### src/rtl/mem_arbiter.sv
// mem_arbiter: shares a single-port data memory between the CPU data path (port 0)
// and a loader/debug master (port 1). Round-robin arbitration with a bounded lock,
// one memory command per transaction, read data returned two cycles after the request.
module mem_arbiter #(
    parameter int ADDR_W   = 16,
    parameter int DATA_W   = 16,
    parameter int MAX_LOCK = 4
) (
    input  logic              clk,
    input  logic              rst,
    input  logic              m0_req,
    input  logic              m0_we,
    input  logic              m0_lock,
    input  logic [ADDR_W-1:0] m0_addr,
    input  logic [DATA_W-1:0] m0_wdata,
    output logic              m0_gnt,
    output logic              m0_rvalid,
    output logic [DATA_W-1:0] m0_rdata,
    input  logic              m1_req,
    input  logic              m1_we,
    input  logic              m1_lock,
    input  logic [ADDR_W-1:0] m1_addr,
    input  logic [DATA_W-1:0] m1_wdata,
    output logic              m1_gnt,
    output logic              m1_rvalid,
    output logic [DATA_W-1:0] m1_rdata,
    output logic              mem_we,
    output logic              mem_re,
    output logic [ADDR_W-1:0] mem_addr,
    output logic [DATA_W-1:0] mem_wdata,
    input  logic [DATA_W-1:0] mem_rdata
);

    localparam int CNT_W = (MAX_LOCK < 1) ? 1 : $clog2(MAX_LOCK + 1);
    localparam logic [CNT_W-1:0] CNT_MAX = CNT_W'(MAX_LOCK);

    localparam logic [0:0] S_IDLE  = 1'b0;
    localparam logic [0:0] S_ISSUE = 1'b1;

    logic [0:0]        state_q, state_d;
    logic              rr_ptr_q, rr_ptr_d;
    logic              lock_vld_q, lock_vld_d;
    logic              lock_own_q, lock_own_d;
    logic [CNT_W-1:0]  lock_cnt_q, lock_cnt_d;
    logic [1:0]        gnt_q, gnt_d;
    logic [1:0]        rvalid_q, rvalid_d;
    logic              mem_we_q, mem_we_d;
    logic              mem_re_q, mem_re_d;
    logic [ADDR_W-1:0] mem_addr_q, mem_addr_d;
    logic [DATA_W-1:0] mem_wdata_q, mem_wdata_d;
    logic [DATA_W-1:0] rdata0_q, rdata0_d;
    logic [DATA_W-1:0] rdata1_q, rdata1_d;

    logic [1:0] req;
    logic [1:0] we;
    logic [1:0] lck;
    logic       own_req;
    logic       lock_expired;
    logic       lock_win;
    logic       winner;

    assign req = {m1_req, m0_req};
    assign we  = {m1_we, m0_we};
    assign lck = {m1_lock, m0_lock};

    // The lock holder keeps priority only while it is requesting and still under its
    // grant budget; otherwise the round-robin pointer decides.
    assign own_req      = req[lock_own_q];
    assign lock_expired = lock_vld_q && (lock_cnt_q >= CNT_MAX);
    assign lock_win     = lock_vld_q && own_req && !lock_expired;
    assign winner       = lock_win ? lock_own_q : (req[rr_ptr_q] ? rr_ptr_q : ~rr_ptr_q);

    // Next-state logic: arbitrate in IDLE, drive the command for exactly one ISSUE cycle.
    always_comb begin
        state_d     = state_q;
        rr_ptr_d    = rr_ptr_q;
        lock_vld_d  = lock_vld_q;
        lock_own_d  = lock_own_q;
        lock_cnt_d  = lock_cnt_q;
        gnt_d       = 2'b00;
        mem_we_d    = 1'b0;
        mem_re_d    = 1'b0;
        mem_addr_d  = mem_addr_q;
        mem_wdata_d = mem_wdata_q;
        // a read issued this cycle returns its data in the following cycle
        rvalid_d    = gnt_q & {2{mem_re_q}};
        // the memory output is itself registered; it is only captured for holding
        rdata0_d    = rvalid_q[0] ? mem_rdata : rdata0_q;
        rdata1_d    = rvalid_q[1] ? mem_rdata : rdata1_q;

        case (state_q)
            S_IDLE: begin
                // an owner that stops requesting gives up the lock at once
                if (lock_vld_q && !own_req) begin
                    lock_vld_d = 1'b0;
                    lock_cnt_d = '0;
                end
                if (|req) begin
                    state_d        = S_ISSUE;
                    gnt_d[winner]  = 1'b1;
                    mem_we_d       = we[winner];
                    mem_re_d       = ~we[winner];
                    mem_addr_d     = winner ? m1_addr : m0_addr;
                    mem_wdata_d    = winner ? m1_wdata : m0_wdata;
                    rr_ptr_d       = ~winner;
                    if (lck[winner]) begin
                        lock_vld_d = 1'b1;
                        lock_own_d = winner;
                        // continuing a live lock extends the run; anything else starts fresh
                        lock_cnt_d = lock_win ? (lock_cnt_q + CNT_W'(1)) : CNT_W'(1);
                    end else begin
                        lock_vld_d = 1'b0;
                        lock_cnt_d = '0;
                    end
                end
            end
            S_ISSUE: begin
                state_d = S_IDLE;
            end
            default: begin
                state_d = S_IDLE;
            end
        endcase
    end

    // State registers; reset also clears the pending read so no rvalid follows.
    always_ff @(posedge clk) begin
        if (rst) begin
            state_q     <= S_IDLE;
            rr_ptr_q    <= 1'b0;
            lock_vld_q  <= 1'b0;
            lock_own_q  <= 1'b0;
            lock_cnt_q  <= '0;
            gnt_q       <= 2'b00;
            rvalid_q    <= 2'b00;
            mem_we_q    <= 1'b0;
            mem_re_q    <= 1'b0;
            mem_addr_q  <= '0;
            mem_wdata_q <= '0;
            rdata0_q    <= '0;
            rdata1_q    <= '0;
        end else begin
            state_q     <= state_d;
            rr_ptr_q    <= rr_ptr_d;
            lock_vld_q  <= lock_vld_d;
            lock_own_q  <= lock_own_d;
            lock_cnt_q  <= lock_cnt_d;
            gnt_q       <= gnt_d;
            rvalid_q    <= rvalid_d;
            mem_we_q    <= mem_we_d;
            mem_re_q    <= mem_re_d;
            mem_addr_q  <= mem_addr_d;
            mem_wdata_q <= mem_wdata_d;
            rdata0_q    <= rdata0_d;
            rdata1_q    <= rdata1_d;
        end
    end

    assign m0_gnt    = gnt_q[0];
    assign m1_gnt    = gnt_q[1];
    assign m0_rvalid = rvalid_q[0];
    assign m1_rvalid = rvalid_q[1];
    assign m0_rdata  = rvalid_q[0] ? mem_rdata : rdata0_q;
    assign m1_rdata  = rvalid_q[1] ? mem_rdata : rdata1_q;
    assign mem_we    = mem_we_q;
    assign mem_re    = mem_re_q;
    assign mem_addr  = mem_addr_q;
    assign mem_wdata = mem_wdata_q;

endmodule
### config.mk
export PLATFORM = ihp-sg13g2
export DESIGN_NAME = mem_arbiter
export DESIGN_NICKNAME = d
export VERILOG_FILES = /design/src/rtl/mem_arbiter.sv
export SDC_FILE = /design/constraint.sdc
export NUM_CORES = 1
export LEC_CHECK = 0
export CORE_AREA = 20 20 134 137
export DETAILED_ROUTE_END_ITERATION = 10
export DIE_AREA = 0 0 154 157
export DONT_BUFFER_PORTS = 1
export PLACE_DENSITY_LB_ADDON = 0.05
export SKIP_CTS_REPAIR_TIMING = 1
export SYNTH_ARGS = -nofsm -noshare
export SYNTH_HDL_FRONTEND = slang
export SYNTH_SLANG_ARGS = --single-unit
### constraint.sdc
create_clock -name clk -period 0.92 [get_ports clk]
set_input_delay 0.092 -clock clk [delete_from_list [all_inputs] [get_ports clk]]
set_output_delay 0.092 -clock clk [all_outputs]
set_load 0.02 [all_outputs]
### ihp-sg13g2_excerpts/config.mk
# Some lines of ihp-sg13g2/config.mk
# A value set with ?= is a default, which the design's own settings replace.
export DONT_USE_CELLS += \
sg13g2_lgcp_1 \
sg13g2_sighold \
sg13g2_slgcp_1 \
sg13g2_dfrbp_2
export IO_PLACER_V ?= Metal2
export IO_PLACER_H ?= Metal3
export CORE_MARGIN ?= 17.5
export PLACE_DENSITY ?= 0.65
export MIN_ROUTING_LAYER    ?= Metal2
export MAX_ROUTING_LAYER    ?= Metal5
### ihp-sg13g2_excerpts/tech.lef
# Some lines of ihp-sg13g2/lef/sg13g2_tech.lef
LAYER Metal1
  TYPE ROUTING ;
  DIRECTION HORIZONTAL ;
  PITCH 0.42 ;
  WIDTH 0.16 ;
END Metal1
LAYER Metal2
  TYPE ROUTING ;
  DIRECTION VERTICAL ;
  PITCH 0.48 ;
  WIDTH 0.20 ;
END Metal2
LAYER Metal3
  TYPE ROUTING ;
  DIRECTION HORIZONTAL ;
  PITCH 0.42 ;
  WIDTH 0.20 ;
END Metal3
LAYER Metal4
  TYPE ROUTING ;
  DIRECTION VERTICAL ;
  PITCH 0.48 ;
  WIDTH 0.20 ;
END Metal4
LAYER Metal5
  TYPE ROUTING ;
  DIRECTION HORIZONTAL ;
  PITCH 0.42 ;
  WIDTH 0.20 ;
END Metal5
# Some lines of ihp-sg13g2/lef/sg13g2_stdcell.lef
SITE CoreSite
  CLASS CORE ;
  SIZE 0.48 BY 3.78 ;
END CoreSite
### ihp-sg13g2_excerpts/setRC.tcl
# Some lines of ihp-sg13g2/setRC.tcl
# kohm/um and pF/um, for estimates until the routed wires are extracted.
set_layer_rc -layer Metal2 -resistance 2.53519E-03 -capacitance 1.69121E-04
set_layer_rc -layer Metal3 -resistance 1.54329E-03 -capacitance 1.82832E-04
set_layer_rc -layer Metal4 -resistance 6.31424E-04 -capacitance 1.66454E-04
set_layer_rc -layer Metal5 -resistance 6.84051E-04 -capacitance 8.57431E-05
set_wire_rc -signal -resistance 2.07259E-03 -capacitance 1.73072E-04
set_wire_rc -clock -resistance 2.48603E-03 -capacitance 1.44812E-04
### ihp-sg13g2_excerpts/cells.lib
/* Excerpt of the cell library that the flow read, with its values unchanged. It holds, for a
   selection of cell families, the type with the most total area after synthesis (run 1). It also
   covers part of the worst setup path after synthesis (run 1). Some of that path's arcs have their
   delay table, in full. Of an arc's conditions, only those that set its delay on the path are kept.
   Further tables are examples, with their first few index points only. Everything else is left out.
   */
/* ihp-sg13g2/lib/sg13g2_stdcell_typ_1p20V_25C.lib */
library (sg13g2_stdcell_typ_1p20V_25C) {
  delay_model : table_lookup;
  capacitive_load_unit (1,pf);
  leakage_power_unit : "1pW";
  time_unit : "1ns";
  voltage_unit : "1V";
  input_threshold_pct_fall : 50;
  input_threshold_pct_rise : 50;
  nom_temperature : 25;
  nom_voltage : 1.2;
  output_threshold_pct_fall : 50;
  output_threshold_pct_rise : 50;
  slew_lower_threshold_pct_fall : 20;
  slew_lower_threshold_pct_rise : 20;
  slew_upper_threshold_pct_fall : 80;
  slew_upper_threshold_pct_rise : 80;
  operating_conditions (sg13g2_stdcell_typ_1p20V_25C) {
    process : 1;
    temperature : 25;
    voltage : 1.2;
  }
  power_lut_template (POWER_7x7ds1) {
    variable_1 : input_transition_time;
    variable_2 : total_output_net_capacitance;
  }
  lu_table_template (TIMING_DELAY_7x7ds1) {
    variable_1 : input_net_transition;
    variable_2 : total_output_net_capacitance;
  }
  power_lut_template (passive_POWER_7x1ds1) {
    variable_1 : input_transition_time;
  }
  cell (sg13g2_and3_1) {
    area : 12.7008;
    cell_leakage_power : 146.662;
    pin (X) {
      direction : "output";
      function : "(A*B*C)";
      max_capacitance : 0.3;
    }
    pin (A) {
      direction : "input";
      capacitance : 0.00253572;
    }
    pin (B) {
      direction : "input";
      capacitance : 0.00251441;
    }
    pin (C) {
      direction : "input";
      capacitance : 0.00252248;
    }
  }
  cell (sg13g2_dfrbpq_1) {
    area : 48.9888;
    cell_leakage_power : 510.516;
    pin (Q) {
      direction : "output";
      function : "IQ";
      max_capacitance : 0.3;
      timing () {
        related_pin : "CLK";
        timing_sense : non_unate;
        timing_type : rising_edge;
        cell_rise (TIMING_DELAY_7x7ds1) {
          index_1 ("0.0186, 0.0966, 0.174, 0.3294, 0.6408, 1.263, 2.5074");
          index_2 ("0.001, 0.0234, 0.039, 0.0648, 0.108, 0.18, 0.3");
          values ( \
            "0.156312, 0.221556, 0.264872, 0.336742, 0.456284, 0.655461, 0.98727", \
            "0.193883, 0.259702, 0.303134, 0.374646, 0.494267, 0.693571, 1.02603", \
            "0.219552, 0.28525, 0.328671, 0.400172, 0.519756, 0.718981, 1.05283", \
            "0.258003, 0.323679, 0.367198, 0.438686, 0.558207, 0.75734, 1.0894", \
            "0.313349, 0.378983, 0.422406, 0.494019, 0.613563, 0.812697, 1.14462", \
            "0.389671, 0.455303, 0.498808, 0.570266, 0.689911, 0.889149, 1.22102", \
            "0.492522, 0.55849, 0.601935, 0.673454, 0.793027, 0.992345, 1.32417" \
          );
        }
      }
    }
    pin (CLK) {
      direction : "input";
      capacitance : 0.00276968;
      internal_power () {
        rise_power (passive_POWER_7x1ds1) {
          index_1 ("0.0186, 0.0966, 0.174");
          values ( \
            "0.0110468, 0.0106605, 0.0106869" \
          );
        }
      }
    }
    pin (D) {
      direction : "input";
      capacitance : 0.00141962;
    }
    pin (RESET_B) {
      direction : "input";
      capacitance : 0.00508666;
    }
    ff (IQ,IQN) {
      clear : "RESET_B'";
      clocked_on : "CLK";
      next_state : "D";
    }
  }
  cell (sg13g2_mux2_1) {
    area : 18.144;
    cell_leakage_power : 246.339;
    pin (X) {
      direction : "output";
      function : "(!S*A0)+(S*A1)";
      max_capacitance : 0.3;
      timing () {
        related_pin : "S";
        timing_sense : negative_unate;
        timing_type : combinational;
        when : "(A0 * !A1)";
        cell_fall (TIMING_DELAY_7x7ds1) {
          index_1 ("0.0186, 0.0966, 0.174, 0.3294, 0.6408, 1.263, 2.5074");
          index_2 ("0.001, 0.0234, 0.039, 0.0648, 0.108, 0.18, 0.3");
          values ( \
            "0.138607, 0.204684, 0.240811, 0.299048, 0.395457, 0.555442, 0.821987", \
            "0.171992, 0.237997, 0.274246, 0.332492, 0.428918, 0.58914, 0.855724", \
            "0.193266, 0.259153, 0.295551, 0.353757, 0.450214, 0.610351, 0.876965", \
            "0.223782, 0.289763, 0.326061, 0.384371, 0.480781, 0.640974, 0.90745", \
            "0.268417, 0.334422, 0.370815, 0.429111, 0.525507, 0.685743, 0.952196", \
            "0.330238, 0.396961, 0.433315, 0.491585, 0.588106, 0.748273, 1.01484", \
            "0.412935, 0.481315, 0.517845, 0.576458, 0.672935, 0.833431, 1.0999" \
          );
        }
      }
      internal_power () {
        related_pin : "S";
        rise_power (POWER_7x7ds1) {
          index_1 ("0.0186, 0.0966, 0.174");
          index_2 ("0.001, 0.0234");
          values ( \
            "0.00907677, 0.00945737", \
            "0.00898543, 0.00934673", \
            "0.00895423, 0.00924473" \
          );
        }
      }
    }
    pin (A0) {
      direction : "input";
      capacitance : 0.00278055;
    }
    pin (A1) {
      direction : "input";
      capacitance : 0.00288461;
    }
    pin (S) {
      direction : "input";
      capacitance : 0.00505031;
    }
  }
  cell (sg13g2_nor2b_1) {
    area : 9.072;
    cell_leakage_power : 130.258;
    pin (Y) {
      direction : "output";
      function : "!(A+!B_N)";
      max_capacitance : 0.3;
      timing () {
        related_pin : "B_N";
        timing_sense : positive_unate;
        timing_type : combinational;
        cell_fall (TIMING_DELAY_7x7ds1) {
          index_1 ("0.0186, 0.0966, 0.174, 0.3294, 0.6408, 1.263, 2.5074");
          index_2 ("0.001, 0.0234, 0.039, 0.0648, 0.108, 0.18, 0.3");
          values ( \
            "0.0589287, 0.112919, 0.147915, 0.205441, 0.3015, 0.46138, 0.72774", \
            "0.0923238, 0.147495, 0.182569, 0.240117, 0.336242, 0.49602, 0.762228", \
            "0.113054, 0.169206, 0.204346, 0.261917, 0.358008, 0.517771, 0.78403", \
            "0.141796, 0.200574, 0.23575, 0.293502, 0.38953, 0.549345, 0.81555", \
            "0.180153, 0.243676, 0.279303, 0.336598, 0.432651, 0.592597, 0.858562", \
            "0.227179, 0.300972, 0.337455, 0.394904, 0.490573, 0.650177, 0.915576", \
            "0.280666, 0.371576, 0.412031, 0.471462, 0.567971, 0.728887, 0.994759" \
          );
        }
      }
    }
    pin (A) {
      direction : "input";
      capacitance : 0.00292348;
    }
    pin (B_N) {
      direction : "input";
      capacitance : 0.00226593;
    }
  }
}
# ---- Use of the excerpt's cells after synthesis (run 1)
# cell count area_um2
set synth_cell_usage {}
lappend synth_cell_usage {dfrbpq_1 77 3772.1}
lappend synth_cell_usage {mux2_1 34 616.9}
lappend synth_cell_usage {and3_1 34 431.8}
lappend synth_cell_usage {nor2b_1 37 335.7}
lappend synth_cell_usage {{other types (23)} 212 1959.5}
lappend synth_cell_usage {{all cells} 394 7116.0}

# ---- Cell delays on the worst setup path before layout (run 1)
# No wires, ideal clock.
dict set report synth_path_start {
  path_type {register to register}
  launch_clock_arrival_ns 0.0000
}
# cell pins edge_in_out in_slew_ns fanout load_pF cell_delay_ns
set synth_arcs {}
lappend synth_arcs {dfrbpq_1 {CLK -> Q} {rise -> rise} 0.0000 2 0.0223 0.2092}
lappend synth_arcs {buf_1 {A -> X} {rise -> rise} 0.0989 7 0.0332 0.1774}
lappend synth_arcs {buf_2 {A -> X} {rise -> rise} 0.1436 10 0.0510 0.1862}
lappend synth_arcs {mux2_1 {S -> X} {rise -> fall} 0.1135 2 0.0222 0.2392}
lappend synth_arcs {nor2b_1 {B_N -> Y} {fall -> fall} 0.0890 1 0.0014 0.0901}
dict set report synth_path_end {
  arrival_ns 0.9021
  t_required_ns 0.7976
  setup_slack_ns -0.1045
}

==> results by group, run 1 <==
Run status
  – Status: finished with violations
  – Failing checks: hold timing, fanout limit, setup timing

CTS
  – Worst skew pair latency: 0.33 ns
  – H-tree levels: 4
  – Worst-path clk slew: 0.03 ns
  – CTS tree: done
  – Clk buf depth: 2
  – Num CTS Buffers: 17
  – Root buf cell: buf_4
  – CTS sink count: 77

Global route
  – Total gr overflow: 0
  – Vias in the first global route: 3,254
  – Initial antenna violation count: 0
  – Largest net degree at the start of global routing: 74
  – GRT Total Usage: 8.67%
  – First-pass GRT wire length: 22,800 um

Synthesis
  – Count leader, synth: dfrbpq_1
  – Synth top area share: 53.0%
  – Yosys reg bits: 77
  – Yosys Warn Count: 1
  – Predominant post-synthesis flop cell: dfrbpq_1
  – Netlist cell types: 27
  – Cells after Synth: 394
  – Synth area leader: dfrbpq_1
  – Synth top area cells: dfrbpq_1, mux2_1, and3_1, nor2b_1, nor3_1
  – Syn avg cell area: 18.1 sq um
  – List of most frequent post-synthesis cells: dfrbpq_1, nor2_1, nor2b_1
  – Part of the Yosys area used for sequential elements: 53.0%
  – Post-Syn Area: 7120 sq um

Worst hold path
  – Worst Hold Class: in2reg

Critical path
  – Worst Setup Path Type: reg2reg
  – Critical Path AT: 1.33 ns
  – Req. time, crit path: 1.14 ns
  – Startpoint Class: flip-flop
  – Crit Path Max Fanout: 6
  – Element type at the critical path end: flip-flop

Final layout
  – Synthesis-to-layout area growth: 36.5%
  – Nets@finish: 676
  – Final Util: 75.3%
  – Sequential Area: 3780 sq um
  – Area occupied by multi-input gates: 3000 sq um
  – Share of layout cells above drive strength 1: 22.9%
  – Ant diodes: 0
  – Fillers: 535

Detailed routing
  – Total Wirelength: 16,700 um
  – # DRC: 0
  – DRT Pass-1 Iters: 4
  – Via Count: 3,324
  – Antenna Nets Post-Route: 0
  – Vias per cell: 5.64
  – DRT iter0 DRCs: 227
  – DR WL/cell: 28.3 um

Floorplan
  – Die Area: 24,200 sq um
  – Starting density of the core: 55.2%
  – Tap cells: 0
  – Core region area: 12,900 sq um
  – Die X: 154 um
  – Die height: 157 um
  – Placement Rows: 30
  – Io pins: 158

Run
  – Max-Cap Viols: 0

Power and ir drop
  – Total power: 7.86 mW
  – Leak pwr: 286 nW
  – Worst vdd ir: 10,800 uV
  – Pwr dens: 809 nW/um^2

Timing
  – Actual slew at the worst max-slew pin: 0.188 ns
  – Worst setup margin: -0.191 ns
  – RSZ-0062 raised after global routing: true
  – Max Clk Rate: 900 MHz
  – Crit path time final: 1.11 ns
  – Clk_skew: 0.00559 ns
  – Final Setup Violations: 74
  – Final period utilization: 121%
  – Slew Viols, Final: 0
  – Slew HR: 92.5%
  – Hold Fails Final Rpt: 77
  – Pins over their fanout limit: 1
  – Minimum hold slack: -0.181 ns

Placement
  – PortBufs: 0
  – Routability cong.: 0.558
  – Detail Placement HPWL: 11,900 um
-- power breakdown --
part | switching [mW] | internal, mW | total [mW]
sequential | 0.174 | 4.75 | 4.92
combinational | 0.344 | 0.395 | 0.739
clock | 0.884 | 1.32 | 2.20
total | 1.40 | 6.46 | 7.86
-- routing by layer --
layer / share of wire (%) / GRT usage, % / wire length [um]
Metal4: 2.2 / 0 / 368
Metal2: 57 / 23.4 / 9490
Metal5: 0 / 0 / 0
Metal3: 41 / 12.7 / 6830
-- cell families after synthesis --
logic type             count (synthesis)  share of synthesized area [%]
buffers and inverters                 37                           5.74
flip-flops                            77                           53.0
other                                  1                          0.102
AND/OR/NAND/NOR                      199                           26.1
AO/OA/AOI/OAI                         44                           5.84
multiplexers                          36                           9.23
-- layout by cell type, fill, tap and decap left out, types with 4 or more instances in the layout --
cell	count
dfrbpq_1	73
buf_8	64
inv_1	5
mux2_2	25
buf_4	7
and3_1	34
nand3_1	32
buf_2	23
o21ai_1	35
nor2b_1	35
nor2_1	40
buf_1	54
and2_1	7
dfrbpq_2	4
nor3_1	33
tiehi	77
mux2_1	11
nand2_1	6
-- registers in the layout, indices dropped and copies added, names as in the netlist --
register / count
rr_ptr_q: 1
lock_vld_q: 1
state_q: 1
mem_re: 1
rvalid_q: 2
lock_own_q: 1
rdata1_q: 16
lock_cnt_q: 3
mem_wdata: 16
rdata0_q: 16
mem_addr: 16
mem_we: 1
gnt_q: 2
-- worst max-delay path: stages (launching register included) --
cell and delay, ns:
dfrbpq_2 0.19, nor2b_2 0.13, mux2_2 0.22, buf_4 0.11, buf_4 0.09, o21ai_1 0.10
and3_1 0.15, nor3_1 0.03
-- final cells by class --
cell class,instances,area share (%)
Sequential cell,77,38.9
Clock inverter,3,0.168
Tie cell,77,5.75
Timing Repair Buffer,134,20.1
Multi-Input combinational cell,279,30.9
Inverter,2,0.112
Clock buffer,17,4.03
-- through the flow --
stage / instances / instance area [sq um] / TNS (ns) / hold WS (ns) / worst slack [ns]
2_1_floorplan: 470 / 7780 / -2.65 / 0.242 / -0.0786
3_3_place_gp: 532 / 8380 / -3.92 / 0.177 / -0.136
3_5_place_dp: 533 / 8390 / -6.06 / 0.181 / -0.185
4_1_cts: 553 / 8800 / -15.49 / -0.172 / -0.316
5_1_grt: 589 / 9720 / -15.63 / -0.191 / -0.262
6_report: 589 / 9720 / -10.77 / -0.181 / -0.191
-- final timing paths --
kind	from	endpoint	slack (ns)	cells past startpoint
worst min-delay path	rst	lock_cnt_q[2]$_SDFFE_PP0P_	-0.18	1
worst max register to register	lock_vld_q$_SDFFE_PP0P_	mem_wdata[0]$_SDFFE_PP0P_	-0.19	7
worst min register to register	lock_cnt_q[1]$_SDFFE_PP0P_	lock_cnt_q[2]$_SDFFE_PP0P_	0.30	2
worst max-delay path	lock_vld_q$_SDFFE_PP0P_	mem_wdata[0]$_SDFFE_PP0P_	-0.19	7
Note: power is estimated with default switching activity, not from simulation.
==> run 2: changes to the inputs <==
--- a/config.mk
+++ b/config.mk
@@ -10,4 +10,5 @@
 export DIE_AREA = 0 0 154 157
 export DONT_BUFFER_PORTS = 1
+export HOLD_SLACK_MARGIN = 0.12
 export PLACE_DENSITY_LB_ADDON = 0.05
 export SKIP_CTS_REPAIR_TIMING = 1
==> constraint.sdc (replaced) <==
create_clock -name clk -period 0.92 [get_ports clk]
set_input_delay 0.092 -clock clk [delete_from_list [all_inputs] [get_ports clk]]
set_output_delay 0.092 -clock clk [all_outputs]
set_load 0.1 [all_outputs]
==> results by group, run 2 (same netlist as run 1, synthesis figures left out) <==
Timing
  – Clk_skew: 0.00598 ns (+0.000388 ns)
  – Pins over their fanout limit: 1 (unchanged)
  – Worst setup margin: -0.196 ns (-0.00486 ns)
  – Slew HR: 90.9% (-1.6 points)
  – Actual slew at the worst max-slew pin: 0.229 ns (+0.0404 ns)
  – Crit path time final: 1.12 ns (+0.00486 ns)
  – Final Setup Violations: 74 (unchanged)
  – Max Clk Rate: 896 MHz (-0.44%)
  – RSZ-0062 raised after global routing: true
  – Minimum hold slack: -0.185 ns (-0.00352 ns)
  – Final period utilization: 121% (+0.53 points)
  – Hold Fails Final Rpt: 77 (unchanged)
  – Setup TNS Final: -11.48 ns (-0.711 ns)
  – Slew Viols, Final: 0 (unchanged)

Final layout
  – Ant diodes: 0 (unchanged)
  – Commonest cells after routing, fill and taps aside: tiehi, dfrbpq_1, buf_8
  – Most common cell after layout, fill and taps aside: tiehi
  – Finished layout cell area: 10,400 sq um (+7.5%)
  – Final Util: 80.9% (+5.6 points)
  – Nets@finish: 696 (+3.0%)
  – Share of layout cells above drive strength 1: 30.9% (+8.0 points)
  – Synthesis-to-layout area growth: 46.7%

Critical path
  – Req. time, crit path: 0.83 ns (-0.31 ns)
  – Delay-heaviest family, CP: flip-flops
  – R2r startpoint: lock_vld_q$_SDFFE_PP0P_
  – Worst Setup Path Type: reg2out
  – CP bufs+invs: 2 (unchanged)
  – Element type at the critical path end: output pin
  – Crit Path Max Fanout: 7 (+1)
  – Critical Path AT: 1.02 ns (-0.31 ns)
  – CP max stage delay: 0.25 ns (+0.03 ns)
  – Crit-path slowest cell: dfrbpq_2
  – Reg2reg end: lock_vld_q$_SDFFE_PP0P_
  – CP cell instances: buf_1, mux2_2, buf_8
  – R2R Setup Slk: -0.19 ns (about the same)
  – R2r worst-path depth: 6 (-1)
  – Startpoint Class: flip-flop
  – WP depth: 3 (-4)

Placement
  – Detail Placement HPWL: 12,300 um (+2.9%)
  – Routability cong.: 0.592 (+6.1%)
  – Placed Area: 8850 sq um (+5.4%)
  – PortBufs: 0 (unchanged)

CTS
  – CTS sink count: 77 (unchanged)
  – Clk buf depth: 2 (unchanged)
  – Worst-path clk slew: 0.03 ns (about the same)
  – Worst skew pair latency: 0.34 ns (about the same)
  – H-tree levels: 4 (unchanged)
  – Num CTS Buffers: 17 (unchanged)
  – CTS tree: done
  – Root buf cell: buf_4

Detailed routing
  – Wl on Metal2: 9970 um (+5.1%)
  – DR WL Metal3: 7270 um (+6.5%)
  – Vias per cell: 5.59 (-0.93%)
  – DRT Pass-1 Iters: 4 (unchanged)
  – Metal4 routed WL: 449 um (+22%)
  – DRT iter0 DRCs: 183 (-19%)
  – DR WL/cell: 28.5 um (+0.58%)
  – Via Count: 3,472 (+4.5%)
  – # DRC: 0 (unchanged)
  – Total Wirelength: 17,700 um (+6.0%)
  – Antenna Nets Post-Route: 0 (unchanged)

Floorplan
  – Io pins: 158 (unchanged)
  – Core region area: 12,900 sq um (unchanged)
  – Placement Rows: 30 (unchanged)
  – Tap cells: 0 (unchanged)
  – Die height: 157 um (unchanged)
  – Starting density of the core: 55.2% (unchanged)
  – Die X: 154 um (unchanged)
  – Die Area: 24,200 sq um (unchanged)

Power and ir drop
  – Int Power: 6.70 mW (+3.8%)
  – Pwr dens: 830 nW/um^2 (+2.6%)
  – Worst vdd ir: 9930 uV (-7.8%)
  – Fraction of power spent switching nets: 22.7% (+4.8 points)
  – Combinational Power Share: 16.9% (+7.5 points)
  – Net Switching: 1.97 mW (+40%)
  – Clk pwr share: 27.7% (-0.3 points)
  – Seq pwr share: 55.4% (-7.2 points)
  – Leak pwr: 257 nW (-10%)

Global route
  – Metal4 track demand over resource: 0% (unchanged)
  – Grt Metal2 use: 23.6% (+0.12 points)
  – Largest net degree at the start of global routing: 74 (unchanged)
  – Global route hottest layer: Metal2
  – GRT Total Usage: 8.91% (+0.24 points)
  – Vias in the first global route: 3,403 (+4.6%)
  – Initial antenna violation count: 0 (unchanged)
  – Metal3 usage: 13.4% (+0.74 points)
  – First-pass GRT wire length: 23,500 um (+3.1%)
  – Total gr overflow: 0 (unchanged)

Run
  – Max-Cap Viols: 0 (unchanged)

Worst hold path
  – Worst Hold Path EP: rdata0_q[10]$_SDFF_PP0_
  – Hold depth: 1 (unchanged)
  – Worst Hold Class: in2reg
  – Hold_sp: rst

Run status
  – Failing checks: hold timing, fanout limit, setup timing
  – Status: finished with violations
==> run 2: layer usage <==
metal / part of all wire, % / up-vias
Metal1: - / 1785
Metal2: 56 / 1600
Metal3: 41 / 87
Metal4: 2.5 / 0
Metal5: 0 / -
==> run 2: worst max-delay path by stage <==
stage | endpoint | slack [ns] | startpoint
2_1_floorplan | rdata0_q[0]$_SDFF_PP0_ | -0.17 | rvalid_q[0]$_SDFF_PP0_
3_3_place_gp | mem_addr[5]$_SDFFE_PP0P_ | -0.13 | lock_vld_q$_SDFFE_PP0P_
3_5_place_dp | mem_addr[12]$_SDFFE_PP0P_ | -0.17 | lock_vld_q$_SDFFE_PP0P_
4_1_cts | m0_rdata[6] | -0.30 | rvalid_q[0]$_SDFF_PP0_
5_1_grt | m0_rdata[2] | -0.26 | rvalid_q[0]$_SDFF_PP0_
6_report | m0_rdata[2] | -0.20 | rvalid_q[0]$_SDFF_PP0_
==> run 2: metrics by stage <==
step	setup slack, ns	total power, mW	hold WS (ns)	std cells
2_1_floorplan	-0.171	5.91	0.242	470
3_3_place_gp	-0.132	6.15	0.172	567
3_5_place_dp	-0.174	6.16	0.175	567
4_1_cts	-0.300	8.57	-0.181	599
5_1_grt	-0.264	8.93	-0.196	621
6_report	-0.196	8.67	-0.185	621
==> run 2: power by group through the flow <==
stage               clock (mW)  sequential, mW  combinational (mW)
global placement             0            4.84                1.31
finish                    2.40            4.80                1.47
global route              2.57            4.81                1.55
CTS                       2.44            4.80                1.32
floorplan                    0            5.34               0.567
detailed placement           0            4.85                1.32
==> run 2: layout make-up <==
class / instances / area [sq um]
clock buffer: 29 / 479
clock inverter: 3 / 16.3
fill: 489 / 2460
inverter: 2 / 10.9
multi-input combinational: 279 / 3140
sequential: 77 / 3780
tie: 77 / 559
timing repair buffer: 154 / 2460
==> run 3: changes to the inputs <==
- CORE_AREA: 20 20 134 137 -> 25 25 139 142
- DIE_AREA: 0 0 154 157 -> 0 0 164 167
==> results by group, run 3 (same netlist as run 1, synthesis figures left out) <==
Power and ir drop
  – Worst vdd ir: 12,600 uV (+27%)
  – Net Switching: 1.96 mW (-0.42%)
  – Pwr dens: 838 nW/um^2 (+0.94%)
  – Int Power: 6.69 mW (-0.18%)
  – Clk pwr share: 27.8% (about the same)
  – Combinational Power Share: 16.7% (-0.2 points)
  – Fraction of power spent switching nets: 22.6% (-0.042 points)
  – Seq pwr share: 55.5% (about the same)
  – Leak pwr: 268 nW (+4.4%)

Detailed routing
  – Top sig layer: Metal5
  – DRT Pass-1 Iters: 4 (unchanged)
  – # DRC: 0 (unchanged)
  – DRT iter0 DRCs: 140 (-23%)
  – Vias per cell: 5.60 (+0.14%)
  – Via Count: 3,449 (-0.66%)
  – DR WL Metal3: 7380 um (+1.5%)
  – DR WL/cell: 29.4 um (+3.1%)
  – Antenna Nets Post-Route: 0 (unchanged)
  – Metal4 routed WL: 632 um (+41%)
  – Wl on Metal2: 10,100 um (+0.95%)
  – Total Wirelength: 18,100 um (+2.2%)

Timing
  – Slew HR: 90.7% (-0.17 points)
  – Final Setup Violations: 74 (unchanged)
  – Max Clk Rate: 870 MHz (-2.9%)
  – Final period utilization: 125% (+3.7 points)
  – Minimum hold slack: -0.193 ns (-0.00770 ns)
  – Clk_skew: 0.00394 ns (-0.00204 ns)
  – Crit path time final: 1.15 ns (+0.0338 ns)
  – Hold Fails Final Rpt: 75 (-2.6%)
  – Worst setup margin: -0.229 ns (-0.0338 ns)
  – Slew Viols, Final: 0 (unchanged)
  – RSZ-0062 raised after global routing: true
  – Pins over their fanout limit: 1 (unchanged)
  – Actual slew at the worst max-slew pin: 0.233 ns (+0.00428 ns)

CTS
  – H-tree levels: 4 (unchanged)
  – Root buf cell: buf_4
  – Clk buf depth: 2 (unchanged)
  – Worst-path clk slew: 0.04 ns (about the same)
  – CTS tree: done
  – Worst skew pair latency: 0.34 ns (about the same)
  – CTS sink count: 77 (unchanged)
  – Num CTS Buffers: 17 (unchanged)

Placement
  – Detail Placement HPWL: 13,100 um (+7.0%)
  – Routability cong.: 0.560 (-5.4%)
  – PortBufs: 0 (unchanged)
  – Cell Count Post-Placement: 565 (-0.35%)
  – Placed Area: 8890 sq um (+0.51%)

Final layout
  – Finished layout cell area: 10,300 sq um (-1.2%)
  – Ant diodes: 0 (unchanged)
  – Share of layout cells above drive strength 1: 29.7% (-1.2 points)
  – Most common cell after layout, fill and taps aside: tiehi
  – Nets@finish: 691 (-0.72%)
  – Commonest cells after routing, fill and taps aside: tiehi, dfrbpq_1, buf_8
  – Non-Filler Instances: 616 (-0.81%)
  – Synthesis-to-layout area growth: 45.0%

Global route
  – Initial antenna violation count: 0 (unchanged)
  – Total gr overflow: 0 (unchanged)
  – Largest net degree at the start of global routing: 74 (unchanged)
  – GRT Total Usage: 8.18% (-0.72 points)
  – First-pass GRT wire length: 24,400 um (+4.0%)
  – Vias in the first global route: 3,392 (-0.32%)

Critical path
  – Worst Setup Path Type: reg2reg
  – Crit Path Max Fanout: 5 (-2)
  – Req. time, crit path: 1.14 ns (+0.31 ns)
  – Startpoint Class: flip-flop
  – Critical Path AT: 1.37 ns (+0.35 ns)
  – Element type at the critical path end: flip-flop

Floorplan
  – Tap cells: 0 (unchanged)
  – Placement Rows: 30 (unchanged)
  – Die height: 167 um (+6.4%)
  – Io pins: 158 (unchanged)
  – Starting density of the core: 55.4% (+0.23 points)
  – Die X: 164 um (+6.5%)
  – Die Area: 27,400 sq um (+13%)
  – Core region area: 12,800 sq um (-0.42%)

Run status
  – Failing checks: hold timing, fanout limit, setup timing
  – Status: finished with violations

Run
  – Max-Cap Viols: 0 (unchanged)

Worst hold path
  – Worst Hold Class: in2reg
[run 3: per-stage QoR]
| stage | worst slack [ns] | TNS, ns | util [%] | power (mW) |
|---|---|---|---|---|
| floorplan | -0.171 | -7.97 | - | 5.91 |
| global placement | -0.155 | -4.71 | 69.2 | 6.16 |
| detailed placement | -0.204 | -6.39 | 69.2 | 6.18 |
| CTS | -0.263 | -13.51 | 73.1 | 8.56 |
| global route | -0.287 | -15.14 | 80.3 | 8.93 |
| finish | -0.229 | -11.02 | 80.3 | 8.65 |
[run 3: layout make-up]
type / instances / area [sq um]
clock buffers: 29 / 479
clock inverters: 3 / 16.3
fillers: 459 / 2530
inverters: 2 / 10.9
multi-input cells: 279 / 3070
flip-flops and latches: 77 / 3780
tie cells: 77 / 559
repair buffers: 149 / 2410
[run 3: worst paths after layout]
path	from	endpoint	slack, ns	cells past startpoint
hold reg to reg	gnt_q[0]$_SDFF_PP0_	rvalid_q[0]$_SDFF_PP0_	0.28	1
setup reg to reg	lock_vld_q$_SDFFE_PP0P_	lock_vld_q$_SDFFE_PP0P_	-0.23	7
hold / removal	rst	rdata1_q[15]$_SDFF_PP0_	-0.19	1
setup / recovery	lock_vld_q$_SDFFE_PP0P_	lock_vld_q$_SDFFE_PP0P_	-0.23	7
[run 3: layer usage]
| layer | vias to the layer above | GRT usage, % |
|---|---|---|
| Metal2 | 1565 | 20.9 |
| Metal1 | 1780 | - |
| Metal4 | 2 | 0.634 |
| Metal3 | 102 | 12.2 |
| Metal5 | - | 0 |
[run 3: power by group through the flow]
| stage | Clock (mW) | Combinational (mW) | Sequential (mW) |
|---|---|---|---|
| 2_1_floorplan | 0 | 0.567 | 5.34 |
| 3_3_place_gp | 0 | 1.32 | 4.84 |
| 3_5_place_dp | 0 | 1.33 | 4.85 |
| 4_1_cts | 2.43 | 1.34 | 4.80 |
| 5_1_grt | 2.59 | 1.53 | 4.81 |
| 6_report | 2.41 | 1.44 | 4.80 |
[run 3: worst max-delay path: stages, from the launching register on]
cell      delay (ns)
dfrbpq_2        0.19
nor2b_2         0.12
mux2_2          0.24
buf_1           0.09
and3_1          0.09
o21ai_1         0.12
buf_1           0.12
a21oi_2         0.07
